## config.mk

```make
export PLATFORM = asap7
export DESIGN_NAME = reset_sequencer
export DESIGN_NICKNAME = d
export VERILOG_FILES = /design/src/rtl/reset_sequencer.sv
export SDC_FILE = /design/constraint.sdc
export NUM_CORES = 1
export LEC_CHECK = 0
export BUFFER_PORTS_ARGS = -buffer_cell BUFx2_ASAP7_75t_R
export CAP_MARGIN = 10
export CORE_UTILIZATION = 35
export CORNER = TC
export CTS_BUF_LIST = BUFx16f_ASAP7_75t_R
export DETAILED_ROUTE_END_ITERATION = 8
export PLACE_DENSITY = 0.53
export SLEW_MARGIN = 20
export SYNTH_ARGS = -nofsm -noshare
export SYNTH_HDL_FRONTEND = slang
export SYNTH_SLANG_ARGS = --single-unit
```

## constraint.sdc

```tcl
# times in ps, capacitances in fF
create_clock -name clk_i -period 350 [get_ports clk_i]
set_input_delay 17.5 -clock clk_i [delete_from_list [all_inputs] [get_ports clk_i]]
set_output_delay 17.5 -clock clk_i [all_outputs]
set_load 2 [all_outputs]
```

## src/rtl/reset_sequencer.sv

```systemverilog
// reset_sequencer: holds every downstream reset domain in reset for a minimum
// time after a system reset or software request, then releases the domains
// one at a time, lowest index first, with a programmed gap between releases.
//
// Build option:
//   RESET_SEQ_ACK_EN  defined   - each advance also waits for the acknowledge
//                                 of the most recently released domain, and a
//                                 missing acknowledge sets a sticky error flag.
//                     undefined - advances are purely counter-timed, ack_i is
//                                 ignored and error_o is held at 0.
//
// state      | meaning
// -----------+-------------------------------------------------------------
// ST_ASSERT  | every domain in reset, counting the hold time
// ST_RELEASE | domains 0..stage_o-1 released, timing the next advance
// ST_DONE    | all domains released, ready_o high, waiting for a reset
module reset_sequencer #(
    parameter int NUM_DOMAINS  = 4,
    parameter int HOLD_CYCLES  = 8,
    parameter int STAGE_CYCLES = 4,
    parameter int ACK_TIMEOUT  = 64
) (
    input  logic                               clk_i,
    input  logic                               reset_i,
    input  logic                               sw_reset_req_i,
    input  logic [NUM_DOMAINS-1:0]             ack_i,
    output logic [NUM_DOMAINS-1:0]             reset_no,
    output logic [$clog2(NUM_DOMAINS+1)-1:0]   stage_o,
    output logic                               ready_o,
    output logic                               error_o
);

    localparam int STAGE_W = $clog2(NUM_DOMAINS + 1);
    // The counter must reach both the hold time and the acknowledge timeout.
    localparam int CNT_MAX = (HOLD_CYCLES > ACK_TIMEOUT) ? HOLD_CYCLES : ACK_TIMEOUT;
    localparam int CNT_W   = $clog2(CNT_MAX + 1);

    localparam logic [CNT_W-1:0]   HOLD_TC   = CNT_W'(HOLD_CYCLES);
    localparam logic [CNT_W-1:0]   STAGE_TC  = CNT_W'(STAGE_CYCLES);
    localparam logic [CNT_W-1:0]   ACK_TC    = CNT_W'(ACK_TIMEOUT);
    localparam logic [STAGE_W-1:0] LAST_STG  = STAGE_W'(NUM_DOMAINS);

    typedef enum logic [1:0] {
        ST_ASSERT  = 2'd0,
        ST_RELEASE = 2'd1,
        ST_DONE    = 2'd2
    } state_t;

    state_t           state;
    logic [CNT_W-1:0] cnt;

    logic stage_elapsed;
    logic last_stage;
    logic advance;
    logic timeout;

    // Cycle count since the last release edge: cnt equals the number of edges
    // elapsed, so the gap has elapsed once it reaches STAGE_CYCLES.
    assign stage_elapsed = (cnt >= STAGE_TC);
    assign last_stage    = (stage_o == LAST_STG);

`ifdef RESET_SEQ_ACK_EN
    logic ack_cur;

    // Select the acknowledge of the domain released most recently.
    always_comb begin
        ack_cur = 1'b0;
        for (int k = 0; k < NUM_DOMAINS; k++) begin
            if (stage_o == STAGE_W'(k + 1)) begin
                ack_cur = ack_i[k];
            end
        end
    end

    assign advance = stage_elapsed && ack_cur;
    // cnt saturates at ACK_TIMEOUT, so this also re-fires harmlessly on every
    // later edge; the flag is sticky anyway.
    assign timeout = (cnt == ACK_TC) && !advance;
`else
    logic unused_ack;

    assign unused_ack = ^ack_i;
    assign advance    = stage_elapsed;
    assign timeout    = 1'b0;
`endif

    // Sequencer FSM with registered outputs; a reset or request restarts the
    // whole sequence on the same edge from any state.
    always_ff @(posedge clk_i) begin
        if (reset_i || sw_reset_req_i) begin
            state    <= ST_ASSERT;
            cnt      <= '0;
            reset_no <= '0;
            stage_o  <= '0;
            ready_o  <= 1'b0;
            error_o  <= 1'b0;
        end else begin
            case (state)
                ST_ASSERT: begin
                    if (cnt == HOLD_TC) begin
                        reset_no <= NUM_DOMAINS'(1);
                        stage_o  <= STAGE_W'(1);
                        cnt      <= CNT_W'(1);
                        state    <= ST_RELEASE;
                    end else begin
                        cnt <= cnt + CNT_W'(1);
                    end
                end
                ST_RELEASE: begin
                    if (advance) begin
                        if (last_stage) begin
                            ready_o <= 1'b1;
                            state   <= ST_DONE;
                        end else begin
                            reset_no <= (reset_no << 1) | NUM_DOMAINS'(1);
                            stage_o  <= stage_o + STAGE_W'(1);
                            cnt      <= CNT_W'(1);
                        end
                    end else begin
                        if (cnt != ACK_TC) begin
                            cnt <= cnt + CNT_W'(1);
                        end
                        if (timeout) begin
                            error_o <= 1'b1;
                        end
                    end
                end
                ST_DONE: begin
                    state <= ST_DONE;
                end
                default: begin
                    state <= ST_ASSERT;
                end
            endcase
        end
    end

endmodule

```

[Word-level counts from Yosys, hierarchy flattened]
Index checks and enable logic that the tools add are counted.
W data, S select, Z words.
Cells by class
  add/subtract/negate cells: 2
  equality and inequality tests: 11
  $lt $le $gt $ge: 1
  reduce and logical (&&, ||, !) cells: 7
  multiplexer cells: 17
Operators by type and width (number)
  $mux W7: 4
  $pmux W7 S2: 1
  $mux W4: 3
  $mux W3: 3
  $reduce_and A3 Y1: 3
  $ne A2 B2 Y1 const B: 4
  $pmux W4 S2: 1
  $add A7 B1 Y7 const B: 1
  $eq A7 B4 Y1 const B: 1
  $ge A7 B3 Y1 const B: 1
  $ne A7 B7 Y1 const B: 1
  $mux W2: 3
  $ne A3 B3 Y1 const B: 2
  $pmux W2 S3: 1
  $pmux W3 S2: 1
  $reduce_and A4 Y1: 1
  $add A3 B1 Y3 const B: 1
  $eq A3 B3 Y1 const B: 1
  $eq A2 B1 Y1 const B: 1
  $eq A2 B2 Y1 const B: 1
  $logic_not A2 Y1: 1
  $reduce_bool A2 Y1: 1
  $logic_or A1 B1 Y1: 1
Storage, ports and cells
  logic and storage cells: 43
  register bits after elaboration: 17
  bits of input ports: 7
  output and inout port bits: 9

[Logic depth before layout (Yosys ltp)]
  depth in word-level cells: 4
  depth in mapped cells: 6
  mapped depth without buffers: 4

[Least setup slack after synthesis]
OpenSTA, ideal clock, no wires.
  kind: reg-to-reg
  from: register cnt[4]
  to: register cnt[1]
  stages on the path, launching flop included: 6
  setup slack: 106.5 ps
  arrival: 222.1 ps
  library setup time: 21.4 ps
  required time: 328.6 ps
  buffers on the path: 1
  clock period less this slack: 243.5 ps
  path through: DFFHQNx1 AND5x1 OR4x1 BUFx6f OA211x2 OAI22x1
On the way
  word-level cells in the longest chain between the ends: 3
  elaborated cells on any way between the ends: 9
  classes of those cells: 1 x order compare; 4 x eq/ne; 3 x mux; 1 x reduce/logical
RTL lines
  from (decl): line 50  | logic [CNT_W-1:0] cnt;
  from (signal assigned): line 106  | cnt <= cnt + CNT_W'(1);
  from (signal assigned): line 121  | cnt <= cnt + CNT_W'(1);
  $ge A7 B3 Y1 (tied with other cells): line 59  | assign stage_elapsed = (cnt >= STAGE_TC);
  $ne A3 B3 Y1 (no line) (tied with other cells)
  $reduce_and A3 Y1 (no line) / $pmux W7 S2 (equally long branches)
Several ways; a longest one is shown, not always the timed one.
A chain may end at the register's enable or synchronous reset.

[Worst setup path after layout]
Ends and elaborated chain as after synthesis.

==> results_dict.tcl <==
set metrics [dict create \
    status "complete, no violations" \
    final_common_cell "DFFHQNx1" \
    num_rows 24 \
    wl_um 272 \
    drt_iter0_markers 10 \
    worstPathMaxFanout 8 \
    tritoncts "done" \
    arrival_ps 291 \
    layout_common_cells "17 x DFFHQNx1, 15 x INVx1, 10 x BUFx2" \
    wl_per_cell_um 1.60 \
    pin_count 16 \
    setup_viol 0 \
    drive_above_1_share_pct 37.7 \
    synth-main-ff-cell "DFFHQNx1" \
    r2r-start "cnt[4]" \
    syn_area_um2 15.3 \
    fmax_ghz 3.73 \
    ys_types 30 \
    die-area_um2 74.2 \
    fillCellCount 208 \
    synth_seq_cells 17 \
    multi_input_area_um2 8.63 \
    finalSetupTns_ps 0 \
    p_per_area_nw_per_um2 8420 \
    endpoint_kind "register" \
    fin_hold_ws_ps 11.9 \
    regToRegSetupSlack_ps 82 \
    fin_crit_sh_pct 76.5 \
    clock_latency_ps 37 \
    rsz0062_at_grt "false" \
    antenna_cells 0 \
    areaGrowthSynthToFinish_pct 15.0 \
    overflow 0 \
    post_cts_resized 0 \
    cap_violations 0 \
    syn_nets 124 \
    clk_pin_slew_ps 10 \
    cts_sinks 17 \
    ctsHoldBuffers 0 \
    postCtsSetupBuffers 0 \
    avgSynthCellArea_um2 0.131 \
    grt_start_max_net_pins 14 \
    cts_buffers 3 \
    crit_required_ps 373 \
    reg2reg_to "cnt[1]" \
    crit_path_end "cnt[1]" \
    worst_pin_slew_ps 103 \
    track_usage_pct 4.96 \
    grt_pass1_wl_um 470 \
    relSlewSlack_pct 67.9 \
    drv_slew 0 \
    hpwl_um 190 \
    hold_path.class "in2reg" \
    core_um2 42.3 \
    ys_seq_area_share_pct 32.4 \
    synth_cells 117 \
    start_util_pct 36.2 \
    seqCellArea_um2 4.96 \
    final_antenna_net_count 0 \
    fin_crit_ps 268 \
    vias 1058 \
    hold_violations 0 \
    finClkSkew_ps 1.80 \
    die_x_um 8.61 \
    drc 0 \
    startpoint "cnt[4]" \
    dr.pass1.iters 2 \
    h-tree-depth 1 \
    io_buffer_count 10 \
    p_leak_nw 15.9 \
    synthArstFlopShare_pct 0 \
    clockBufferDepth 2 \
    grt_pass1_vias 1029 \
    rr_worst_depth 4 \
    crit_type "reg2reg" \
    crit_path_start_kind "register" \
    cts-root-buf "BUFx16f" \
    via_per_inst 6.22 \
    ir_worst_vdd_v 0.00209 \
    final_nets 130 \
    ys.warnings.count 1 \
    die_y_um 8.61 \
    globalplace.congestion 0.493 \
]
[registers in the layout, indices dropped and copies added (netlist names)]
name	cells
cnt	7
state	2
stage_o	3
reset_no	4
ready_o	1
[worst min path at each step]
stage	from	to	slack (ps)	cells past startpoint
2_1_floorplan	reset_i	cnt[1]	29	2
3_3_place_gp	sw_reset_req_i	cnt[1]	51	3
3_5_place_dp	reset_i	cnt[1]	51	3
4_1_cts	reset_i	cnt[1]	12	3
5_1_grt	sw_reset_req_i	cnt[1]	12	3
6_report	sw_reset_req_i	cnt[1]	12	3
[power breakdown]
part	switching [W]	internal, W
registers	0.000000744	0.0000587
clock network	0.0000244	0.0000600
logic	0.00000246	0.00000196
total	0.0000276	0.000121
[logic make-up (layout without fill, tap and decap cells)]
group	Yosys count	after routing	share of synthesized area (%)
compound gates	33	33	29.4
buf+inv	26	31	11.0
flops	17	17	32.4
other cells	1	1	0.286
simple gates	40	40	27.0
[metal layers]
layer  vias up  wire (um)  share of wire [%]  GRT usage [%]
M1         429          -                  -              -
M2         569        115                 42           10.9
M3          51        124                 46           9.20
M4           9         23                8.5           2.03
M5           0          9                3.3           2.07
M6           0          0                  0              0
M7           -          0                  0              0
[critical path, stage by stage (launching register included)]
cell and delay, ps:
DFFHQNx1 67, AND5x1 48, OR4x1 69, OA211x2 54, OAI22x1 15
[cell type report]
type                    count  share of cell area (%)
clock buffers               3                    5.47
well taps                  48                    7.95
flip-flops and latches     17                    28.2
tie cells                   1                   0.249
multi-input cells          73                    49.0
clock inverters             1                   0.331
repair buffers             11                    4.64
inverters                  16                    4.14
[Yosys cell counts (3+ instances only)]
library cell  number  area, um^2
DFFHQNx1          17        4.96
INVx1             15       0.656
OA211x2            9        1.05
OA21x2             9       0.919
AOI211x1           7        1.22
NAND2x1            7       0.612
BUFx2              5       0.365
AND2x2             4       0.350
AND3x1             4       0.350
AND5x1             4       0.467
NOR2x1             4       0.350
OR4x1              4       0.408
AND4x1             3       0.306
OR3x1              3       0.262
[per-stage QoR]
| stage | setup WS [ps] | util, % | area (um^2) | std cells | total power [W] |
|---|---|---|---|---|---|
| finish | 82.2 | 41.6 | 17.6 | 170 | 0.000148 |
| global route | 74.4 | 41.6 | 17.6 | 170 | 0.000152 |
| CTS | 83.4 | 41.6 | 17.6 | 170 | 0.000149 |
| detailed placement | 79.2 | 39.2 | 16.6 | 166 | 0.0000651 |
| global placement | 81.0 | 39.2 | 16.6 | 166 | 0.0000651 |
| floorplan | 106 | - | 15.3 | 117 | 0.0000652 |
No activity file was read; power rests on OpenSTA's default activity.
